**config.mk**
```make
export PLATFORM = asap7
export DESIGN_NAME = pipeline_hazard_ctrl
export DESIGN_NICKNAME = d
export VERILOG_FILES = /design/src/rtl/pipeline_hazard_ctrl.sv
export SDC_FILE = /design/constraint.sdc
export NUM_CORES = 1
export LEC_CHECK = 0
export ABC_AREA = 1
export BUFFER_PORTS_ARGS = -buffer_cell BUFx2_ASAP7_75t_R
export CAP_MARGIN = 15
export CORE_MARGIN = 2
export CORE_UTILIZATION = 42
export CORNER = WC
export DETAILED_ROUTE_END_ITERATION = 12
export GPL_ROUTABILITY_DRIVEN = 0
export PLACE_DENSITY = 0.86
export SYNTH_ARGS = -nofsm -noshare
export SYNTH_HDL_FRONTEND = slang
export SYNTH_SLANG_ARGS = --single-unit
```
**constraint.sdc**
```tcl
# times in ps, capacitances in fF
create_clock -name clk -period 620 [get_ports clk]
set_input_delay 62 -clock clk [delete_from_list [all_inputs] [get_ports clk]]
set_output_delay 62 -clock clk [all_outputs]
set_load 2 [all_outputs]
```
**src/rtl/pipeline_hazard_ctrl.sv**
```systemverilog
// Stall/flush sequencer for the 5-stage pipeline: load-use, data-memory wait and redirect flushes.
// Optional performance counters are built only when HAZARD_PERF_EN is defined.
module pipeline_hazard_ctrl #(
    parameter int FLUSH_CYCLES = 1,
    parameter int MEM_TIMEOUT  = 64,
    parameter int CNT_W        = 32
) (
    input  logic             clk,
    input  logic             rst_n,
    input  logic [4:0]       id_rs1_addr,
    input  logic [4:0]       id_rs2_addr,
    input  logic             id_use_rs1,
    input  logic             id_use_rs2,
    input  logic             ex_MemRead,
    input  logic [4:0]       ex_rd_addr,
    input  logic             ex_redirect,
    input  logic             dmem_req,
    input  logic             dmem_ready,
    output logic             pc_stall,
    output logic             ifid_stall,
    output logic             ifid_flush,
    output logic             idex_stall,
    output logic             idex_flush,
    output logic             exmem_stall,
    output logic             memwb_bubble,
    output logic             mem_timeout,
    output logic [CNT_W-1:0] perf_stall_cnt,
    output logic [CNT_W-1:0] perf_flush_cnt
);

    typedef enum logic [1:0] {
        ST_RUN      = 2'd0,
        ST_MEM_WAIT = 2'd1,
        ST_FLUSH    = 2'd2
    } state_t;

    localparam int FC_W    = (FLUSH_CYCLES > 1) ? $clog2(FLUSH_CYCLES) : 1;
    localparam int FC_LOAD = (FLUSH_CYCLES > 1) ? FLUSH_CYCLES - 1 : 0;
    localparam int WAIT_W  = (MEM_TIMEOUT > 1) ? $clog2(MEM_TIMEOUT) : 1;
    localparam int TO_LAST = (MEM_TIMEOUT > 0) ? MEM_TIMEOUT - 1 : 0;
    localparam bit TO_EN   = (MEM_TIMEOUT > 0);

    state_t            state_r;
    logic [FC_W-1:0]   flush_cnt_r;
    logic              pend_redir_r;
    logic [WAIT_W-1:0] wait_cnt_r;

    logic freeze_s;
    logic redirect_s;
    logic flushing_s;
    logic load_use_raw_s;
    logic load_use_s;
    logic timeout_hit_s;

    // Hazard detection and priority resolution: freeze > redirect > flush countdown > load-use
    always_comb begin
        freeze_s       = dmem_req & ~dmem_ready;
        redirect_s     = ~freeze_s & (ex_redirect | pend_redir_r);
        // A non-zero countdown also covers a flush that was paused by a freeze
        flushing_s     = ~freeze_s & ~redirect_s & (flush_cnt_r != {FC_W{1'b0}});
        load_use_raw_s = ex_MemRead & (ex_rd_addr != 5'd0) &
                         ((id_use_rs1 & (ex_rd_addr == id_rs1_addr)) |
                          (id_use_rs2 & (ex_rd_addr == id_rs2_addr)));
        load_use_s     = load_use_raw_s & ~freeze_s & ~redirect_s & ~flushing_s &
                         (state_r != ST_FLUSH);
        timeout_hit_s  = TO_EN & freeze_s & (wait_cnt_r == WAIT_W'(TO_LAST));
    end

    // Pipeline control outputs; reset holds both flushes so the pipe fills with NOPs
    always_comb begin
        pc_stall     = 1'b0;
        ifid_stall   = 1'b0;
        ifid_flush   = 1'b0;
        idex_stall   = 1'b0;
        idex_flush   = 1'b0;
        exmem_stall  = 1'b0;
        memwb_bubble = 1'b0;
        mem_timeout  = 1'b0;
        if (!rst_n) begin
            ifid_flush = 1'b1;
            idex_flush = 1'b1;
        end else if (freeze_s) begin
            pc_stall     = 1'b1;
            ifid_stall   = 1'b1;
            idex_stall   = 1'b1;
            exmem_stall  = 1'b1;
            memwb_bubble = 1'b1;
            mem_timeout  = timeout_hit_s;
        end else if (redirect_s) begin
            ifid_flush = 1'b1;
            idex_flush = 1'b1;
        end else if (flushing_s) begin
            ifid_flush = 1'b1;
        end else if (load_use_s) begin
            pc_stall   = 1'b1;
            ifid_stall = 1'b1;
            idex_flush = 1'b1;
        end else begin
            mem_timeout = 1'b0;
        end
    end

    // FSM with flush countdown, deferred redirect and consecutive-wait timer
    always_ff @(posedge clk or negedge rst_n) begin
        if (!rst_n) begin
            state_r      <= ST_RUN;
            flush_cnt_r  <= {FC_W{1'b0}};
            pend_redir_r <= 1'b0;
            wait_cnt_r   <= {WAIT_W{1'b0}};
        end else if (freeze_s) begin
            state_r      <= ST_MEM_WAIT;
            pend_redir_r <= pend_redir_r | ex_redirect;
            wait_cnt_r   <= timeout_hit_s ? {WAIT_W{1'b0}} : wait_cnt_r + WAIT_W'(1);
        end else begin
            pend_redir_r <= 1'b0;
            wait_cnt_r   <= {WAIT_W{1'b0}};
            if (redirect_s) begin
                flush_cnt_r <= FC_W'(FC_LOAD);
                state_r     <= (FLUSH_CYCLES > 1) ? ST_FLUSH : ST_RUN;
            end else if (flushing_s) begin
                flush_cnt_r <= flush_cnt_r - FC_W'(1);
                state_r     <= (flush_cnt_r == FC_W'(1)) ? ST_RUN : ST_FLUSH;
            end else begin
                flush_cnt_r <= {FC_W{1'b0}};
                state_r     <= ST_RUN;
            end
        end
    end

`ifdef HAZARD_PERF_EN
    logic [CNT_W-1:0] stall_cnt_r;
    logic [CNT_W-1:0] redir_cnt_r;

    // Performance counters, wrapping at 2^CNT_W
    always_ff @(posedge clk or negedge rst_n) begin
        if (!rst_n) begin
            stall_cnt_r <= {CNT_W{1'b0}};
            redir_cnt_r <= {CNT_W{1'b0}};
        end else begin
            if (freeze_s | load_use_s) begin
                stall_cnt_r <= stall_cnt_r + CNT_W'(1);
            end
            if (redirect_s) begin
                redir_cnt_r <= redir_cnt_r + CNT_W'(1);
            end
        end
    end

    assign perf_stall_cnt = stall_cnt_r;
    assign perf_flush_cnt = redir_cnt_r;
`else
    assign perf_stall_cnt = {CNT_W{1'b0}};
    assign perf_flush_cnt = {CNT_W{1'b0}};
`endif

endmodule

```
==> impl_metrics.csv, run 1 <==
group,metric,value,unit
run_status,status,"completed",
cells_and_area,syn2layout_area_growth,13.30,%
sta,maxSlewViolCount,0,
yosys,yosys.area_share.simple,21.26,%
run,cap_viol_max_count,0,
yosys,ys.flop_type,"DFFASRHQNx1",
setup_path,worstSetupPathType,"reg -> out",
sta,worst_pin_slew,60.86,ps
yosys,synth_comb_area_leader,"buffers and inverters",
yosys,synth_warnings,1,
sta,max_freq,2452,MHz
power,vdd_drop_max,1.265,mV
yosys,synth_most_common_cell,"BUFx2",
yosys,ys_types,20,
sta,tns,0,ps
clocking,cts_tree,"done",
power,design_power_total,0.02872,mW
sta,rsz0062_at_grt,"false",
yosys,synth-compound-area-share,5.562,%
grt,grt_usage,4.226,%
power,p_per_area,1896,nW/µm²
power,p_leak,117.2,nW
detailed_routing,ant_nets,0,
yosys,synth.avg_cell_area,0.09904,µm²
yosys,synth_common_cells,"BUFx2 (67), NAND2x1 (12), INVx1 (10), XNOR2x2 (10), DFFASRHQNx1 (7)",
grt,grt_pass1_wl,486,µm
detailed_routing,drc_errors,0,
yosys,synthCells,135,
floorplanning,ios,95,
yosys,ys_ff_latch,7,
floorplanning,die-height,9.642,µm
power,p_int,0.01619,mW
place,portBuffers,30,
clocking,clk_latency,54,ps
clocking,root_buffer,"BUFx2",
power,comb_power_share,47.1,%
worst_hold_path,hold_class,"in -> async",
grt,grt_pass1_vias,963,
setup_path,cp.required,558,ps
sta,finalCritPeriodShare,65.79,%
power,power.share.switching,43.20,%
clocking,cts-resized-gates,0,
detailed_routing,drt_first_pass_iters,2,
yosys,syn_area,13.37,µm²
detailed_routing,vias,888,
clocking,post-cts-setup-buffers,0,
yosys,ys_seq_area_share,19.85,%
floorplanning,design.core.area,30.03,µm²
setup_path,cp_max_fo,4,
yosys,synthAdderAreaFrac,0,%
cells_and_area,layout-drive-gt1-share,31.58,%
cells_and_area,num-fill-cells,192,
floorplanning,dieWidth,9.642,µm
yosys,synth-xor-area-share,12.00,%
detailed_routing,drtIter0Drc,4,
sta,fin_worst_skew,3.188,ps
clocking,clk_pin_slew,22,ps
clocking,clockBufferDepth,2,
clocking,ctsHoldBuffers,0,
grt,grt-ovfl-total,0,
setup_path,crit_path_start_kind,"register",
grt,grt_start_max_net_pins,10,
power,switching_power,0.01241,mW
clocking,cts_buffers,3,
yosys,synth.top_cell.area_share,36.53,%
clocking,clock-sinks,7,
floorplanning,die-area,92.97,µm²
yosys,synthTopCellsByArea,"BUFx2 (37%), DFFASRHQNx1 (20%), XNOR2x2 (12%)",
clocking,htree_levels,1,
sta,slew_headroom,80.98,%
setup_path,arrival,346,ps
setup_path,endpoint_kind,"primary output",
sta,whs,5.194,ps
sta,period_minus_slack,407.9,ps
floorplanning,fp-row-count,20,
sta,finalSetupViolCount,0,
power,p_clk_share,30.2,%
detailed_routing,wl_per_cell,1.588,µm
place,dp_hpwl,323.1,µm
cells_and_area,diodes,0,
sta,hold_violations,0,
detailed_routing,viasPerCell,4.209,
yosys,synth-async-reset-ratio,100.0,%
power,seqPwrFrac,22.7,%
cells_and_area,layout.nets,195,
floorplanning,initial_utilization,44.51,%
detailed_routing,routed_wl,335,µm
yosys,synth_top_cell_by_area,"BUFx2",
[cells in the final DEF, fill, tap and decap left out]
cell type | synthesis | routed
TIELOx1 | 1 | 64
BUFx2 | 67 | 34
NAND2x1 | 12 | 12
INVx1 | 10 | 10
XNOR2x2 | 10 | 10
DFFASRHQNx1 | 7 | 7
TIEHIx1 | 1 | 7
AND3x1 | 6 | 6
NOR2x1 | 4 | 4
OA21x2 | 4 | 4
INVx2 | 2 | 2
NOR3x1 | 2 | 2
OR3x1 | 2 | 2
NOR2x2 | 1 | 1
AO21x2 | 1 | 1
OR2x2 | 1 | 1
OAI21x1 | 1 | 1
AND4x1 | 1 | 1
AOI21x1 | 1 | 1
AND2x2 | 1 | 1
[sequential cells by signal, summed over array words and instances, names as in the netlist]
| register | count |
|---|---|
| wait_cnt_r | 6 |
| pend_redir_r | 1 |
[cell families (layout without fill, tap and decap cells)]
family                    after synthesis  count (layout)
buffers and inverters                  79              46
DFF                                     7               7
and+or+nand+nor                        30              30
other                                   2              71
AOI/OAI and AO/OA                       7               7
xor gates and xnor gates               10              10
[layout make-up]
class | instances | area (µm²) | share of cell area, %
multi-input cells | 47 | 5.190 | 34.26
tie cells | 71 | 3.106 | 20.50
flip-flops and latches | 7 | 2.654 | 17.52
repair buffers | 30 | 2.187 | 14.44
well taps | 40 | 1.166 | 7.700
inverters | 12 | 0.5540 | 3.657
clock buffers | 4 | 0.2916 | 1.925
[power groups by stage]
stage / clock network, mW / registers (mW) / logic (mW)
final: 0.00868 / 0.00651 / 0.0135
after global routing: 0.00927 / 0.00653 / 0.0146
after CTS: 0.00878 / 0.00652 / 0.0131
after detailed placement: 0 / 0.00665 / 0.0131
after global placement: 0 / 0.00665 / 0.0130
after floorplan: 0 / 0.00663 / 0.0152
[metal layers]
layer / global-route usage [%] / wire (µm) / part of all wire (%)
M7: 0 / 0 / 0
M6: 0 / 0 / 0
M5: 4.348 / 65 / 19
M4: 3.621 / 57 / 17
M3: 7.297 / 125 / 37
M2: 6.052 / 87 / 26
[worst paths after layout]
path | from | end | slack [ps] | cells after the start
worst max-delay path | wait_cnt_r[0] | mem_timeout | 212 | 5
max in group asynchronous | rst_n | wait_cnt_r[3] | 595 | 1
min in group clk | dmem_req | wait_cnt_r[0] | 37 | 2
worst min register to register | wait_cnt_r[2] | wait_cnt_r[2] | 103 | 2
worst min-delay path | rst_n | pend_redir_r | 5 | 1
worst max register to register | wait_cnt_r[0] | wait_cnt_r[5] | 293 | 6
[through the flow]
step	setup slack, ps	utilization [%]	cells	instance area, µm²
CTS	211.1	50.44	211	15.15
global placement	273.0	49.47	207	14.86
global route	196.3	50.44	211	15.15
floorplan	297.7	-	204	16.39
finish	212.1	50.44	211	15.15
detailed placement	270.2	49.47	207	14.86
[critical path: stages, from the launching register on]
cell         delay (ps)
DFFASRHQNx1         109
NOR2x1               32
NAND2x1              29
NOR2x1               37
AND4x1               51
BUFx2                34
Note: power is estimated with default switching activity, not from simulation.
==> run 2: changes to the inputs <==
Settings changed: CORE_UTILIZATION 42 to 39, PLACE_DENSITY 0.86 to 0.81.
Clock period 620 ps to 380 ps, I/O delays scaled along.
==> run 2 against run 1 <==
Clock-buffer cell count stayed put; cell count is 2.4% higher; worst setup slack worse by 200 ps; worst hold slack worse by 0.50 ps; global-route usage is 0.24 points lower; total power is 64% higher; combinational power is 65% higher; sequential cell count stayed put; first-iteration DRC count stayed put; critical path type unchanged.
==> impl_metrics.csv, run 2 (synthesis results as in run 1) <==
group,metric,value,unit
setup_path,arrival,328,ps
sta,finalCritPeriodShare,96.37,%
sta,hold_violations,0,
clocking,root_buffer,"BUFx2",
setup_path,crit_cells,5,
setup_path,crit_chain,"NOR2x1 > NAND2x1 > NOR2x1 > AND4x1 > BUFx2",
cells_and_area,syn2layout_area_growth,15.37,%
setup_path,crit_end,"mem_timeout",
sta,max_freq,2731,MHz
cells_and_area,final_common_cell,"TIELOx1",
place,postPlaceCellArea,14.92,µm²
detailed_routing,wl_per_cell,1.560,µm
place,dpl.cell_count,209,
clocking,cts-resized-gates,0,
worst_hold_path,hold_class,"in -> async",
grt,grt_pass1_vias,951,
setup_path,ff2ff_path_depth,7,
setup_path,rrSetupSlack,41,ps
detailed_routing,viasPerCell,4.231,
sta,slew_headroom,82.30,%
setup_path,critical_path.slowest_cell,"DFFASRHQNx1",
floorplanning,ios,95,
detailed_routing,ant_nets,0,
setup_path,crit_start,"wait_cnt_r[1]",
cells_and_area,layout-drive-gt1-share,32.76,%
sta,tns,0,ps
grt,grt_pass1_wl,489,µm
setup_path,worstSetupPathType,"reg -> out",
cells_and_area,final_area,15.43,µm²
detailed_routing,drtIter0Drc,4,
clocking,clk_pin_slew,22,ps
sta,finalSetupViolCount,0,
clocking,cts_tree,"done",
floorplanning,dieWidth,9.855,µm
sta,maxSlewViolCount,0,
grt,grt_usage,3.985,%
grt,grt-ovfl-total,0,
cells_and_area,largest_register_ffs,6,
cells_and_area,num-fill-cells,207,
setup_path,cp.required,342,ps
sta,worst_pin_slew,56.63,ps
setup_path,r2r-end,"wait_cnt_r[5]",
run_status,status,"completed",
place,dp_hpwl,321.4,µm
detailed_routing,drc_errors,0,
grt,grt_start_max_net_pins,10,
cells_and_area,diodes,0,
power,vdd_drop_max,1.949,mV
floorplanning,initial_utilization,40.81,%
setup_path,crit_family,"simple AND/OR/NAND/NOR gates",
setup_path,cp_common_cell,"NOR2x1",
detailed_routing,drt_first_pass_iters,4,
clocking,clockBufferDepth,2,
cells_and_area,final_cell_mix,"TIELOx1 (64), BUFx2 (37), NAND2x1 (12), INVx1 (10), XNOR2x2 (10)",
floorplanning,die-area,97.12,µm²
power,p_leak,121.4,nW
cells_and_area,largest-register,"wait_cnt_r",
setup_path,crit_path_start_kind,"register",
clocking,htree_levels,1,
setup_path,r2r_start,"wait_cnt_r[1]",
floorplanning,die-height,9.855,µm
setup_path,worst-path-buf-inv,1,
place,portBuffers,30,
run,cap_viol_max_count,0,
setup_path,cp_max_fo,4,
floorplanning,fp-row-count,21,
setup_path,endpoint_kind,"primary output",
clocking,cts_buffers,3,
clocking,clk_latency,54,ps
setup_path,slowest_delay,101,ps
cells_and_area,multi_input_area,5.190,µm²
floorplanning,design.core.area,32.76,µm²
clocking,clock-sinks,7,
sta,period_minus_slack,366.2,ps
cells_and_area,final_cells,216,
detailed_routing,routed_wl,337,µm
detailed_routing,vias,914,
sta,fin_worst_skew,2.797,ps
cells_and_area,largest_registers,"wait_cnt_r (6), pend_redir_r (1)",
power,p_per_area,3049,nW/µm²
cells_and_area,layout.nets,198,
sta,rsz0062_at_grt,"false",
cells_and_area,ff_latch_area,2.654,µm²
sta,whs,4.693,ps
[run 2: worst min path at each step]
stage,to,slack (ps),start
floorplan,pend_redir_r,10,rst_n
global route,pend_redir_r,2,rst_n
detailed placement,wait_cnt_r[5],42,rst_n
global placement,wait_cnt_r[4],43,rst_n
finish,wait_cnt_r[5],5,rst_n
CTS,pend_redir_r,4,rst_n
[run 2: area by class of cell]
class | count | area share (%)
clock buffers | 4 | 1.890
repair buffers | 33 | 15.60
multi-input cells | 47 | 33.65
tie cells | 71 | 20.13
flip-flops and latches | 7 | 17.20
inverters | 12 | 3.592
well taps | 42 | 7.940
[run 2: per-stage QoR]
stage,power [mW],worst slack (ps),utilization (%)
after global routing,0.04972,1.176,47.09
final,0.04703,13.78,47.09
after global placement,0.03209,66.23,45.53
after floorplan,0.03550,73.85,-
after detailed placement,0.03219,59.18,45.53
after CTS,0.04671,2.877,46.86
[run 2: metal layers]
metal	track usage [%]	routed length, µm	vias up
M4	2.929	50	57
M3	6.771	129	115
M2	6.162	91	393
M7	0	0	-
M1	-	-	349
M6	0	0	0
M5	4.238	66	0
[run 2: worst register-to-register path, stage delays in order, from the launching register on]
cell         delay, ps
DFFASRHQNx1         95
NOR2x1              29
NAND2x1             37
NOR2x1              35
BUFx2               40
INVx2               14
OA21x2              31
OA21x2              29
[run 2: where the power goes]
part | switching, mW | internal [mW] | total [mW]
logic | 0.0141 | 0.00808 | 0.0223
registers | 0.000208 | 0.0103 | 0.0106
clock network | 0.00594 | 0.00822 | 0.0142
[run 2: what timing repair did]
item,CTS,global route
hold buffers,1,0
setup buffers,1,1
endpoints found under the hold margin,7,0
endpoints found under the setup margin,1,1
pin swaps,0,1
==> run 3: changes to the inputs <==
Settings changed: ABC_AREA 1 to unset, CORE_UTILIZATION 39 to 41, PLACE_DENSITY 0.81 to 0.86.
Clock period 380 ps to 450 ps, I/O delays scaled along.
==> run 3 against run 2 <==
Worst setup slack better by 11 ps; total power is 17% lower; combinational power is 19% lower; routed wire length is 0.30% higher; non-clock buffer count is 2 higher; synthesized cell count is 10% lower; worst hold slack better by 7.1 ps; critical endpoint unchanged; highest routed layer unchanged.
==> impl_metrics.csv, run 3 <==
group,metric,value,unit
clocking,clk_latency,53,ps
floorplanning,die-area,90.74,µm²
grt,grt-ovfl-total,0,
detailed_routing,vias,874,
place,portBuffers,30,
detailed_routing,drc_errors,0,
setup_path,crit_start,"wait_cnt_r[1]",
floorplanning,dieWidth,9.526,µm
clocking,clk_pin_slew,23,ps
power,p_leak,119.0,nW
yosys,ys_ff_latch,7,
cells_and_area,layout.nets,185,
sta,tns,0,ps
yosys,synth_warnings,1,
clocking,clockBufferDepth,2,
cells_and_area,diodes,0,
setup_path,r2r-end,"wait_cnt_r[5]",
yosys,syn_area,12.52,µm²
setup_path,crit_cells,5,
setup_path,crit_chain,"OR4x2 > OR2x2 > INVx1 > AND3x2 > BUFx2",
cells_and_area,num-fill-cells,177,
yosys,ys_types,23,
yosys,synthTopCellsByArea,"BUFx2 (40%), DFFASRHQNx1 (21%), XNOR2x2 (13%)",
grt,grt_usage,4.369,%
yosys,ys.flop_type,"DFFASRHQNx1",
cells_and_area,multi_input_area,4.578,µm²
setup_path,critical_path.slowest_cell,"DFFASRHQNx1",
cells_and_area,largest_registers,"wait_cnt_r (6), pend_redir_r (1)",
yosys,synth.avg_cell_area,0.1035,µm²
floorplanning,design.core.area,27.98,µm²
setup_path,worstSetupPathType,"reg -> out",
power,design_power_total,0.03902,mW
yosys,synth_common_cells,"BUFx2 (68), XNOR2x2 (10), DFFASRHQNx1 (7)",
detailed_routing,m3_wirelength,146,µm
setup_path,crit_end,"mem_timeout",
cells_and_area,ff_latch_area,2.654,µm²
cells_and_area,layout-drive-gt1-share,36.02,%
setup_path,rrSetupSlack,129,ps
place,dpl.cell_count,190,
grt,grt_start_max_net_pins,11,
floorplanning,die-height,9.526,µm
setup_path,ff2ff_path_depth,4,
detailed_routing,drtIter0Drc,8,
sta,slew_headroom,78.63,%
grt,grt_pass1_wl,489,µm
sta,finalSetupViolCount,0,
detailed_routing,wl_m4,46,µm
detailed_routing,ant_nets,0,
cells_and_area,final_cell_mix,"TIELOx1 (64), BUFx2 (39), XNOR2x2 (10), DFFASRHQNx1 (7), TIEHIx1 (7)",
cells_and_area,final_cells,199,
detailed_routing,viasPerCell,4.392,
cells_and_area,final_common_cell,"TIELOx1",
setup_path,endpoint_kind,"primary output",
sta,worst_pin_slew,68.39,ps
yosys,synth_most_common_cell,"BUFx2",
worst_hold_path,hold_class,"in -> async",
setup_path,slowest_delay,111,ps
yosys,ys_seq_area_share,21.19,%
sta,max_freq,2350,MHz
sta,finalCritPeriodShare,94.56,%
grt,grt_pass1_vias,871,
yosys,synth_top_cell_by_area,"BUFx2",
setup_path,arrival,381,ps
cells_and_area,syn2layout_area_growth,16.07,%
cells_and_area,largest_register_ffs,6,
clocking,clock-sinks,7,
setup_path,cp_max_fo,4,
cells_and_area,largest-register,"wait_cnt_r",
setup_path,cp.required,405,ps
run,cap_viol_max_count,0,
sta,hold_violations,0,
yosys,synth-async-reset-ratio,100.0,%
sta,maxSlewViolCount,0,
detailed_routing,routed.top_layer,"M5",
detailed_routing,drt-m2-wl,90,µm
clocking,root_buffer,"BUFx2",
sta,period_minus_slack,425.5,ps
floorplanning,fp-row-count,19,
setup_path,r2r_start,"wait_cnt_r[1]",
clocking,cts_tree,"done",
sta,fin_worst_skew,1.587,ps
setup_path,crit_path_start_kind,"register",
cells_and_area,final_area,14.54,µm²
floorplanning,initial_utilization,44.76,%
clocking,cts_buffers,3,
detailed_routing,drt_first_pass_iters,3,
clocking,htree_levels,1,
yosys,synthCells,121,
place,dp_hpwl,321.3,µm
power,p_per_area,2684,nW/µm²
run_status,status,"completed",
detailed_routing,wl_per_cell,1.698,µm
setup_path,crit_family,"simple AND/OR/NAND/NOR gates",
yosys,synth.top_cell.area_share,39.58,%
power,vdd_drop_max,1.382,mV
detailed_routing,routed_wl,338,µm
place,postPlaceCellArea,13.88,µm²
setup_path,worst-path-buf-inv,2,
clocking,cts-resized-gates,0,
floorplanning,ios,95,
sta,rsz0062_at_grt,"false",
run 3: worst min path at each step:
stage,to,slack (ps),cells past startpoint
final,wait_cnt_r[4],12,2
after global placement,wait_cnt_r[4],50,1
after detailed placement,wait_cnt_r[5],51,1
after CTS,wait_cnt_r[4],10,2
after floorplan,pend_redir_r,17,0
after global routing,wait_cnt_r[4],9,2
run 3: timing repair:
item,CTS,global route
hold endpoints to repair,7,0
setup buffers,0,4
hold buffers,1,0
setup endpoints to repair,0,1
run 3: layer usage:
metal	up-vias	GRT usage (%)
M7	-	0
M6	0	0
M5	0	3.897
M4	62	2.989
M3	116	8.390
M2	373	6.453
M1	323	-
run 3: cells by family (layout without fill, tap and decap cells):
kind of cell | count (synthesis) | after routing | synth area share (%)
buffers and inverters | 73 | 44 | 41.56
AND/OR/NAND/NOR | 22 | 22 | 16.88
XOR/XNOR | 12 | 12 | 15.48
flip-flops | 7 | 7 | 21.19
AO/OA/AOI/OAI | 5 | 5 | 4.191
other | 2 | 71 | 0.6985
run 3: through the flow:
stage          setup WS [ps]  util (%)  hold WS (ps)
5_1_grt                8.984     51.95         8.898
3_5_place_dp           76.80     49.61         50.97
6_report               24.49     51.95         11.81
2_1_floorplan          111.9         -         16.75
4_1_cts                14.48     50.91         10.01
3_3_place_gp           81.65     49.61         50.38
run 3: area by class of cell:
type	count	share of cell area, %
Timing Repair Buffer	35	17.55
Inverter	5	1.705
Clock buffer	4	2.006
Tap cell	38	7.623
Sequential cell	7	18.25
Tie cell	71	21.36
Multi-Input combinational cell	39	31.49
run 3: report_power, final:
group | leakage (nW) | internal, mW | total, mW | switching (mW)
clock network | 3.77 | 0.00694 | 0.0120 | 0.00509
logic | 102 | 0.00690 | 0.0180 | 0.0110
registers | 13.1 | 0.00873 | 0.00899 | 0.000252
